===== config.mk =====
export PLATFORM = asap7
export DESIGN_NAME = ram_scanner
export DESIGN_NICKNAME = d
export VERILOG_FILES = /design/src/rtl/ram_scanner_pkg.sv /design/src/rtl/tick_gen.sv /design/src/rtl/ram_scanner.sv
export SDC_FILE = /design/constraint.sdc
export NUM_CORES = 1
export LEC_CHECK = 0
export ABC_AREA = 1
export BUFFER_PORTS_ARGS = -buffer_cell BUFx2_ASAP7_75t_R
export CORE_MARGIN = 1.2
export CORE_UTILIZATION = 40
export CORNER = BC
export CTS_CLUSTER_DIAMETER = 25
export CTS_CLUSTER_SIZE = 30
export DETAILED_ROUTE_END_ITERATION = 8
export GPL_TIMING_DRIVEN = 0
export PLACE_DENSITY = 0.64
export SLEW_MARGIN = 10
export SYNTH_ARGS = -nofsm -noshare
export SYNTH_HDL_FRONTEND = slang
export SYNTH_SLANG_ARGS = --single-unit

===== constraint.sdc =====
# times in ps, capacitances in fF
create_clock -name clk -period 190 [get_ports clk]
set_input_delay 38 -clock clk [delete_from_list [all_inputs] [get_ports clk]]
set_output_delay 38 -clock clk [all_outputs]
set_load 0.5 [all_outputs]

===== src/rtl/ram_scanner_pkg.sv =====
// ram_scanner_pkg
// Shared types and helpers for the RAM scanner block.
//   scan_state_t : controller state (normal scanning or hardware clear)
//   depth()      : number of memory words for a given address width
package ram_scanner_pkg;

    typedef enum logic {
        SCAN  = 1'b0,
        CLEAR = 1'b1
    } scan_state_t;

    function automatic int unsigned depth(input int unsigned addr_w);
        return 32'd1 << addr_w;
    endfunction

endpackage


===== src/rtl/tick_gen.sv =====
// tick_gen
// Scan-rate prescaler. Counts 0..TICK_DIV-1 while enabled and raises a
// one-cycle tick on the last count, then restarts from 0.
//   clk   : system clock
//   reset : asynchronous active-low reset
//   en    : count enable; the count holds while low
//   clr   : synchronous restart to 0 (takes priority over en)
//   tick  : one-cycle pulse every TICK_DIV enabled cycles
module tick_gen
    import ram_scanner_pkg::*;
#(
    parameter int unsigned TICK_DIV = 37500000,
    parameter int unsigned TICK_W   = 26
) (
    input  logic clk,
    input  logic reset,
    input  logic en,
    input  logic clr,
    output logic tick
);

    localparam logic [TICK_W-1:0] LAST = TICK_W'(TICK_DIV - 1);

    logic [TICK_W-1:0] cnt;

    // Tick is decoded from the current count so the advance lands on the
    // edge that closes the TICK_DIV-th enabled cycle.
    assign tick = en && (cnt == LAST);

    // NOTE: sequential state is updated with non-blocking assignments only,
    // so every flop samples the pre-edge values of its neighbours.
    always_ff @(posedge clk or negedge reset) begin
        if (!reset) begin
            cnt <= '0;
        end else if (clr || tick) begin
            cnt <= '0;
        end else if (en) begin
            cnt <= cnt + 1'b1;
        end
    end

endmodule


===== src/rtl/ram_scanner.sv =====
// ram_scanner
// Dual-port RAM with an auto-incrementing read scanner, write-first
// collision bypass and a hardware clear sequencer.
//   clk       : system clock
//   reset     : asynchronous active-low reset
//   wr_en     : user write strobe (ignored while clearing)
//   wr_addr   : user write address
//   wr_data   : user write data
//   scan_en   : 1 = advance rd_addr on every prescaler tick
//   step      : single advance when scan_en = 0
//   clear_req : start zeroing every word
//   rd_addr   : current scanner address
//   rd_data   : registered mem[rd_addr], write-first on collision
//   wrap      : one-cycle pulse on the last-to-0 address transition
//   busy      : high while the clear sequence runs
module ram_scanner
    import ram_scanner_pkg::*;
#(
    parameter int unsigned DATA_W   = 4,
    parameter int unsigned ADDR_W   = 5,
    parameter int unsigned TICK_DIV = 37500000,
    parameter int unsigned TICK_W   = 26
) (
    input  logic              clk,
    input  logic              reset,
    input  logic              wr_en,
    input  logic [ADDR_W-1:0] wr_addr,
    input  logic [DATA_W-1:0] wr_data,
    input  logic              scan_en,
    input  logic              step,
    input  logic              clear_req,
    output logic [ADDR_W-1:0] rd_addr,
    output logic [DATA_W-1:0] rd_data,
    output logic              wrap,
    output logic              busy
);

    localparam int unsigned       DEPTH     = depth(ADDR_W);
    localparam logic [ADDR_W-1:0] LAST_ADDR = '1;

    scan_state_t       state, state_next;
    logic [ADDR_W-1:0] ptr, ptr_next;
    logic [DATA_W-1:0] mem [DEPTH];

    logic              tick, tick_en, tick_clr;
    logic              advance;
    logic              mem_we;
    logic [ADDR_W-1:0] mem_waddr;
    logic [DATA_W-1:0] mem_wdata;

    // The prescaler only runs while scanning; holding it cleared through a
    // clear sequence guarantees a fresh count when scanning resumes.
    assign tick_en  = scan_en && (state == SCAN);
    assign tick_clr = (state == CLEAR);

    tick_gen #(
        .TICK_DIV (TICK_DIV),
        .TICK_W   (TICK_W)
    ) u_tick_gen (
        .clk   (clk),
        .reset (reset),
        .en    (tick_en),
        .clr   (tick_clr),
        .tick  (tick)
    );

    // Next-state and write-port selection. The single memory write port is
    // shared: the user owns it in SCAN, the clear pointer owns it in CLEAR.
    always_comb begin
        // NOTE: every output of this block gets a default first, so no path
        // through the case can leave one unassigned and infer a latch.
        state_next = state;
        ptr_next   = ptr;
        advance    = 1'b0;
        mem_we     = 1'b0;
        mem_waddr  = wr_addr;
        mem_wdata  = wr_data;

        unique case (state)
            SCAN: begin
                // A step pulse is only honoured while auto-scan is off.
                advance = scan_en ? tick : step;
                if (clear_req) begin
                    // Clear wins over a same-cycle user write.
                    state_next = CLEAR;
                    ptr_next   = '0;
                end else if (wr_en) begin
                    mem_we = 1'b1;
                end
            end
            CLEAR: begin
                mem_we    = 1'b1;
                mem_waddr = ptr;
                mem_wdata = '0;
                ptr_next  = ptr + 1'b1;
                if (ptr == LAST_ADDR) begin
                    state_next = SCAN;
                end
            end
        endcase
    end

    always_ff @(posedge clk or negedge reset) begin
        if (!reset) begin
            state   <= SCAN;
            ptr     <= '0;
            rd_addr <= '0;
            rd_data <= '0;
            wrap    <= 1'b0;
        end else begin
            state   <= state_next;
            ptr     <= ptr_next;
            // Write-first: a write to the word being read is forwarded so
            // rd_data shows the new value on the same edge as the write.
            rd_data <= (mem_we && (mem_waddr == rd_addr)) ? mem_wdata : mem[rd_addr];
            wrap    <= advance && (rd_addr == LAST_ADDR);
            if (advance) begin
                rd_addr <= rd_addr + 1'b1;
            end
        end
    end

    // NOTE: the array has no reset so it maps onto block RAM; contents are
    // only ever changed by writes, including the clear sequence.
    always_ff @(posedge clk) begin
        if (mem_we) begin
            mem[mem_waddr] <= mem_wdata;
        end
    end

    assign busy = (state == CLEAR);

endmodule


==> results of run 1 <==
==> synthesized netlist by cell type (3+ instances only) <==
library cell,n
NOR2x2,5
NAND3x1,4
BUFx6f,5
AO22x1,4
AO21x2,15
NAND2x1,112
XOR2x2,8
OAI22x1,6
BUFx3,7
AO21x1,96
BUFx2,32
NOR2x1,124
BUFx12f,5
DFFASRHQNx1,42
OR4x1,5
NAND2x2,35
DFFHQNx1,128
INVx2,6
OA21x2,69
AND4x1,4
AND3x1,26
AND3x4,7
AOI211x1,10
AND2x2,20
NOR3x1,3
INVx1,90
AOI21x1,54
INVx3,3
OAI21x1,93
==> area by class of cell <==
type	count	area (um^2)	area share
well taps	134	3.91	0.0239
clock buffers	20	3.83	0.0234
repair buffers	118	11.4	0.0698
inverters	100	5.06	0.0309
multi-input cells	707	75.4	0.461
tie cells	42	1.84	0.0112
plain buffers	49	6.34	0.0387
clock inverters	12	2.68	0.0164
flip-flops and latches	170	53.2	0.325
==> logic make-up after synthesis <==
| family | Yosys count | synth area share |
|---|---|---|
| AOI/OAI and AO/OA | 350 | 0.276 |
| xor gates and xnor gates | 8 | 0.00938 |
| and+or+nand+nor | 349 | 0.253 |
| other | 1 | 0.000320 |
| buffers and inverters | 152 | 0.0726 |
| DFF | 170 | 0.389 |
==> per-layer routing <==
layer,GRT usage,up-vias,share of wire
M1,-,3692,-
M2,0.212,5398,0.38
M3,0.201,400,0.52
M4,0.0199,67,0.076
M5,0.0202,0,0.021
M6,0,0,0
M7,0,-,0
==> power by group <==
group	internal [mW]	leakage, nW	switching, mW
Combinational	2.08	71.2	2.48
Clock	0.623	4.88	0.635
Sequential	2.15	24.2	0.334
==> flip-flops by register name, indices dropped and copies added (netlist names) <==
name	flops
busy	1
mem	128
ptr	5
rd_addr	5
rd_data	4
u_tick_gen.cnt	26
wrap	1
==> per-stage QoR <==
stage / utilization / area (um^2) / setup slack [ps] / total power, mW / hold WS, ps
after global routing: 0.492 / 164 / -36.3 / 8.54 / 3.50
after detailed placement: 0.436 / 145 / -50.4 / 6.37 / 42.5
final: 0.492 / 164 / -30.1 / 8.30 / 4.30
after CTS: 0.487 / 162 / -26.3 / 8.26 / 1.55
after global placement: 0.436 / 145 / -50.0 / 6.36 / 42.0
after floorplan: - / 139 / -28.7 / 5.86 / 21.1
==> worst max-delay path, stage by stage, from the launching register on <==
cell and delay (ps):
DFFASRHQNx1 42, BUFx6f 18, INVx6 9, BUFx12f 15
NOR2x2 10, NOR2x2 13, INVx3 11, AND3x1 21
BUFx6f 17, NAND2x2 14, NAND2x1 13, OA21x2 16
==> path summary, 6_finish.rpt <==
path / endpoint / slack [ps] / depth (start not counted) / from
setup / recovery: mem[6][1]$_DFFE_PP_ / -30 / 11 / busy$_DFF_PN0_
hold / removal: u_tick_gen.cnt[3]$_DFFE_PN0P_ / 4 / 3 / scan_en
setup reg to reg: mem[6][1]$_DFFE_PP_ / -30 / 11 / busy$_DFF_PN0_
hold reg to reg: u_tick_gen.cnt[23]$_DFFE_PN0P_ / 42 / 1 / u_tick_gen.cnt[23]$_DFFE_PN0P_
max in group asynchronous: u_tick_gen.cnt[22]$_DFFE_PN0P_ / 145 / 2 / reset
min in group asynchronous: u_tick_gen.cnt[25]$_DFFE_PN0P_ / 10 / 2 / reset
==> timing repair <==
item                                    CTS  global route
gates resized for setup                 107            16
endpoints found under the setup margin  170           171
setup buffers                            63            25
cloned                                    7             0
hold buffers                              3             0
pin swaps                                49            21
hold endpoints to repair                 17             0
==> impl_metrics.yaml, run 1 <==
global_route:
  grt_max_degree: 43
  grt_pass1_wl_um: 4940
  grt-ovfl-total: 0
  grt_use_total: 0.0939
  grt_pass1_vias: 8635
finish:
  fin_cells: 1352
  layout_common_cells: "DFFHQNx1, NOR2x1, NAND2x1"
  antenna_cells: 0
  area_growth_pct: 19.7
  finalNetCount: 1220
  n_fill_cell: 1671
  final_common_cell: "DFFHQNx1"
  drive_gt1_frac: 0.333
clock_tree:
  clock_sinks: 170
  htreeDepth: 4
  root_buffer: "BUFx4"
  path_clk_slew_ps: 14
  clockBufferDepth: 2
  numCtsBuffers: 17
  tritoncts: "built"
  worstSkewPairLatency_ps: 67
synth:
  synthTopCellsByArea: "DFFHQNx1, DFFASRHQNx1, NOR2x1, OAI21x1, NAND2x1"
  async_reset_ff_frac: 0.247
  ys.flop_type: "DFFHQNx1"
  synth_area_um2: 137
  ys_seq_area_frac: 0.389
  synth_warnings: 1
  synth-seq-cells: 170
  synth.distinct_cells: 38
  synth_top_area_cell: "DFFHQNx1"
  synth.top_cell.area_share: 0.273
  syn_inst: 1030
  syn_area_per_cell_um2: 0.133
place:
  gp_congestion: 0.587
  dp_hpwl_um: 2190
  dp_cells: 1230
  portBuffers: 25
timing:
  timing.slew.headroom: 0.542
  tns_ps: -3592
  finClkSkew_ps: 6.21
  setup_ws_ps: -30.1
  fmax_mhz: 4540
  setup_viol: 167
  drv_slew: 0
  fin_crit_ps: 220
  hold_viol_final: 0
  tightest_slew_ps: 147
  min_period_over_period: 1.16
  rsz0062_at_grt: "true"
hold_path:
  hold_path.class: "in -> reg"
worst_setup_path:
  setup.worst_path.end_class: "flip-flop"
  cp.required_ps: 247
  crit_type: "reg -> reg"
  startpoint_type: "flip-flop"
  cp.arrival_ps: 277
  crit_fanout: 7
floorplanning:
  fp.coreArea_um2: 333
  die_h_um: 20.9
  die_w_um: 20.9
  dieArea_um2: 437
  io_pins: 26
  rows: 67
  initial_utilization: 0.411
detailed_routing:
  vias: 9557
  wl_m4_um: 253
  wl_m2_um: 1270
  drcViolationCount: 0
  ant_nets: 0
  drt-initial-drc-count: 119
  wl_per_cell_um: 2.45
  drt-total-wl_um: 3310
  m3WireLength_um: 1720
  drt-vias-per-instance: 7.07
  dr.pass1.iters: 4
outcome:
  violations: "setup timing"
  status: "complete, but fails checks"
pwr:
  power_leakage_nw: 100
  power_density_nw_per_um2: 50700
  ir_drop_uv: 12600
job:
  max-cap-violations: 0
No activity file was read; power rests on OpenSTA's default activity.
==> inputs of run 2 (changes only) <==
- PLACE_DENSITY: 0.64 -> 0.61
- clock period: 190 -> 240 ps (I/O delays scaled with it)
==> run 2 against run 1 <==
  * The run now ends clean
  * Count of clock-buffer cells in the layout grew 2
  * Critical endpoint is now rd_addr[0]
  * Largest cell class unchanged
  * Non-clock buffer count shrank 85
  * Largest power group unchanged
  * Core utilization shrank 3.6 points
  * Worst setup slack gained 35 ps
  * Critical path type is now reg -> out
  * Total power shrank 27%
  * First-iteration DRC count grew 39%
  * Highest routed layer unchanged
  * Die area is the same
  * Register-to-register slack gained 38 ps
  * Combinational power shrank 32%
==> impl_metrics.yaml, run 2 (synthesized netlist as in run 1, its figures left out) <==
clock_tree:
  worstSkewPairLatency_ps: 66
  clockBufferDepth: 2
  clock_sinks: 170
  root_buffer: "BUFx4"
  path_clk_slew_ps: 16
  htreeDepth: 4
  numCtsBuffers: 17
  tritoncts: "built"
pwr:
  power_switching_mw: 2.52
  ir_drop_uv: 9010
  intPower_mw: 3.56
  pwr-share-seq: 0.323
  pwr-share-clk: 0.170
  power_density_nw_per_um2: 40100
  switching_share: 0.415
  power_leakage_nw: 86.4
  pwr-share-comb: 0.508
  power_mw: 6.08
worst_setup_path:
  startpoint_type: "flip-flop"
  crit_fanout: 19
  crit_path_cell_trace: "INVx2 -> BUFx4f -> BUFx2"
  cp.arrival_ps: 187
  crit_path_max_incr_delay_ps: 47
  cp_top_family: "buffers and inverters"
  setup.worst_path.end_class: "output pin"
  cp.required_ps: 192
  crit_buf_inv: 3
  crit_type: "reg -> out"
  cpMaxStageDelayCell: "DFFASRHQNx1"
detailed_routing:
  ant_nets: 0
  vias: 9120
  drt-total-wl_um: 3040
  drcViolationCount: 0
  dr.pass1.iters: 3
  drt-initial-drc-count: 166
  drt-vias-per-instance: 7.20
  wl_per_cell_um: 2.40
finish:
  area_growth_pct: 11.0
  finalNetCount: 1135
  antenna_cells: 0
  drive_gt1_frac: 0.253
  final_core_util: 0.456
  final_common_cell: "DFFHQNx1"
  final_area_um2: 152
  layout_common_cells: "DFFHQNx1, NOR2x1, NAND2x1"
  regMostFlops: "mem"
  fin_cells: 1267
  largest_reg_flops: 128
  reg_top3: "mem: 128 flops, u_tick_gen.cnt: 26 flops"
place:
  dpl_cell_area_um2: 144
  portBuffers: 25
  dp_hpwl_um: 2170
  gp_congestion: 0.566
  dp_cells: 1230
  dp_slack_ps: -2.13
floorplanning:
  fp.coreArea_um2: 333
  io_pins: 26
  die_h_um: 20.9
  dieArea_um2: 437
  rows: 67
  die_w_um: 20.9
  initial_utilization: 0.411
timing:
  fmax_mhz: 4260
  finClkSkew_ps: 5.52
  min_period_over_period: 0.978
  rsz0062_at_grt: "false"
  tns_ps: 0
  tightest_slew_ps: 139
  drv_slew: 0
  timing.slew.headroom: 0.567
  timing.hold.ws_ps: 5.82
  fin_crit_ps: 235
  setup_viol: 0
  hold_viol_final: 0
  setup_ws_ps: 5.26
job:
  max-cap-violations: 0
global_route:
  grt_pass1_wl_um: 4680
  grt-ovfl-total: 0
  grt_max_degree: 43
  grt_use_total: 0.0878
  grt_pass1_vias: 8204
outcome:
  status: "finished clean"
hold_path:
  hold_path.class: "in -> async"
==> run 2: cell types whose count changed in the layout (fill, tap and decap cells not counted), moves of 3 or more <==
| cell | delta |
|---|---|
| NOR2x1 | +10 |
| BUFx3 | -66 |
| INVx6 | -6 |
| BUFx6f | -28 |
| INVx1 | +7 |
| BUFx12f | -3 |
| NOR2x2 | -10 |
| NAND2x2 | -13 |
| BUFx2 | +11 |
| NAND2x1 | +13 |
==> run 2: power groups by stage <==
stage / Combinational (mW) / Clock, mW / Sequential (mW)
floorplan: 2.65 / 0 / 1.98
global placement: 3.02 / 0 / 2.01
detailed placement: 3.02 / 0 / 2.01
CTS: 3.06 / 1.04 / 1.97
global route: 3.22 / 1.08 / 1.98
finish: 3.09 / 1.03 / 1.96
==> run 2: metal layers <==
layer / vias to the layer above / part of all wire / wire length, um / global-route usage
M7: - / 0 / 0 / 0
M6: 0 / 0 / 0 / 0
M5: 0 / 0.017 / 51 / 0.0170
M4: 55 / 0.057 / 173 / 0.0201
M3: 338 / 0.50 / 1530 / 0.182
M2: 5204 / 0.42 / 1290 / 0.206
M1: 3523 / - / - / -
==> run 2: what timing repair did <==
| item | 4_1_cts | 5_1_grt |
|---|---|---|
| setup buffers | 1 | 5 |
| setup endpoints to repair | 10 | 26 |
| endpoints found under the hold margin | 1 | 0 |
| hold buffers | 1 | 0 |
| gates resized for setup | 21 | 8 |
==> run 2: final timing paths <==
| check | endpoint | slack (ps) | cells after the start | from |
|---|---|---|---|---|
| worst max-delay path | rd_addr[0] | 5 | 3 | rd_addr[0]$_DFFE_PN0P_ |
| worst min-delay path | u_tick_gen.cnt[14]$_DFFE_PN0P_ | 6 | 1 | reset |
| worst max register to register | mem[12][1]$_DFFE_PP_ | 8 | 9 | busy$_DFF_PN0_ |
| worst min register to register | u_tick_gen.cnt[23]$_DFFE_PN0P_ | 42 | 1 | u_tick_gen.cnt[23]$_DFFE_PN0P_ |
| max in group asynchronous | ptr[4]$_DFFE_PN0P_ | 201 | 1 | reset |
| min in group clk | u_tick_gen.cnt[3]$_DFFE_PN0P_ | 14 | 3 | scan_en |
==> run 2: final cells by class <==
type	count	area (um^2)
Clock buffer	22	4.46
Tap cell	134	3.91
Clock inverter	10	1.95
Tie cell	42	1.84
Fill cell	1669	181
Multi-Input combinational cell	707	73.6
Inverter	100	4.67
Timing Repair Buffer	32	2.48
Buffer	50	5.70
Sequential cell	170	53.2
==> run 2: worst register-to-register path: stages (launching register included) <==
cell,delay [ps]
DFFASRHQNx1,43
BUFx6f,17
INVx4,11
BUFx12f,15
AO21x2,31
AND3x4,36
BUFx12f,25
NAND2x2,21
NOR2x1,10
AO21x2,19
==> inputs of run 3 (changes only) <==
- clock period: 240 -> 250 ps (I/O delays scaled with it)
==> run 3 against run 2 <==
  * Via count increased by 0.29%
  * Highest routed layer unchanged
  * First-iteration DRC count is 18% lower
  * Sequential power down 4%
  * Cell count shrank 0.39%
  * Critical path depth is 1 higher
  * Count of clock-buffer cells in the layout is the same
  * Combinational power is 5% lower
==> impl_metrics.yaml, run 3 (synthesized netlist as in run 1, its figures left out) <==
finish:
  final_common_cell: "DFFHQNx1"
  regMostFlops: "mem"
  finalNetCount: 1130
  layout_common_cells: "DFFHQNx1, NOR2x1, NAND2x1"
  drive_gt1_frac: 0.250
  antenna_cells: 0
  fin_cells: 1262
  reg_top3: "mem: 128 flops, u_tick_gen.cnt: 26 flops"
  largest_reg_flops: 128
  area_growth_pct: 10.5
floorplanning:
  fp.coreArea_um2: 333
  rows: 67
  io_pins: 26
  initial_utilization: 0.411
  dieArea_um2: 437
  die_h_um: 20.9
  die_w_um: 20.9
pwr:
  power_density_nw_per_um2: 38400
  power_leakage_nw: 85.6
  ir_drop_uv: 8720
  power_mw: 5.81
detailed_routing:
  wl_per_cell_um: 2.43
  drt-initial-drc-count: 136
  dr.pass1.iters: 4
  ant_nets: 0
  drt-total-wl_um: 3060
  drcViolationCount: 0
  vias: 9146
  drt-vias-per-instance: 7.25
timing:
  setup_viol: 0
  fmax_mhz: 4110
  hold_viol_final: 0
  drv_slew: 0
  fin_crit_ps: 243
  rsz0062_at_grt: "false"
  timing.slew.headroom: 0.569
  min_period_over_period: 0.974
  timing.hold.ws_ps: 4.60
  tns_ps: 0
  tightest_slew_ps: 138
  finClkSkew_ps: 4.70
global_route:
  grt_pass1_vias: 8189
  grt-ovfl-total: 0
  grt_use_total: 0.0876
  grt_max_degree: 43
  grt_pass1_wl_um: 4670
clock_tree:
  tritoncts: "built"
  numCtsBuffers: 17
  clock_sinks: 170
  root_buffer: "BUFx4"
  clockBufferDepth: 2
  worstSkewPairLatency_ps: 66
  path_clk_slew_ps: 14
  htreeDepth: 4
  holdBufCountCts: 0
job:
  max-cap-violations: 0
place:
  dp_hpwl_um: 2170
  gp_congestion: 0.566
  dp_cells: 1230
  portBuffers: 25
outcome:
  status: "finished clean"
hold_path:
  hold_path.class: "in -> reg"
worst_setup_path:
  cp.arrival_ps: 193
  setup.worst_path.end_class: "output pin"
  startpoint_type: "flip-flop"
  crit_type: "reg -> out"
  cp.required_ps: 200
  crit_fanout: 10
run 3: worst paths after layout:
kind	cells after the start	from	slack (ps)	endpoint
worst max-delay path	4	rd_addr[1]$_DFFE_PN0P_	7	rd_addr[1]
worst min-delay path	2	scan_en	5	u_tick_gen.cnt[3]$_DFFE_PN0P_
min in group asynchronous	1	reset	9	u_tick_gen.cnt[14]$_DFFE_PN0P_
worst max register to register	9	ptr[0]$_DFFE_PN0P_	11	mem[8][0]$_DFFE_PP_
max in group asynchronous	1	reset	209	wrap$_DFF_PN0_
worst min register to register	1	u_tick_gen.cnt[23]$_DFFE_PN0P_	42	u_tick_gen.cnt[23]$_DFFE_PN0P_
run 3: metal layers:
layer | routed length, um | track usage | share of wire
M2 | 1280 | 0.206 | 0.42
M3 | 1550 | 0.181 | 0.51
M4 | 179 | 0.0201 | 0.058
M5 | 50 | 0.0170 | 0.016
M6 | 0 | 0 | 0
M7 | 0 | 0 | 0
run 3: final cells by class:
type,count,area (um^2)
buffer,51,5.51
clock buffer,22,4.46
clock inverter,10,1.95
fill,1669,182
inverter,100,4.65
multi-input combinational,707,73.6
sequential,170,53.2
tap,134,3.91
tie,42,1.84
timing repair buffer,26,1.97
run 3: timing repair:
item                                    4_1_cts  5_1_grt
endpoints found under the setup margin        4       16
endpoints found under the hold margin         0        0
setup buffers                                 0        1
gates resized for setup                      12        5
pin swaps                                     0        0
run 3: power breakdown:
group,internal [mW],leakage (nW),switching (mW),total (mW)
Combinational,1.22,56.2,1.71,2.93
Sequential,1.63,24.2,0.255,1.89
Clock,0.534,5.17,0.456,0.991
run 3: worst max-delay path, cell delays in order (launching register included):
cell and delay (ps):
DFFASRHQNx1 39, BUFx3 21, INVx3 18, BUFx4f 24, BUFx2 17
run 3: through the flow:
step,worst slack [ps],cell area (um^2),utilization
global placement,7.41,144,0.433
finish,6.54,151,0.454
CTS,0.145,151,0.453
global route,0.414,151,0.454
floorplan,30.2,139,-
detailed placement,7.87,144,0.433
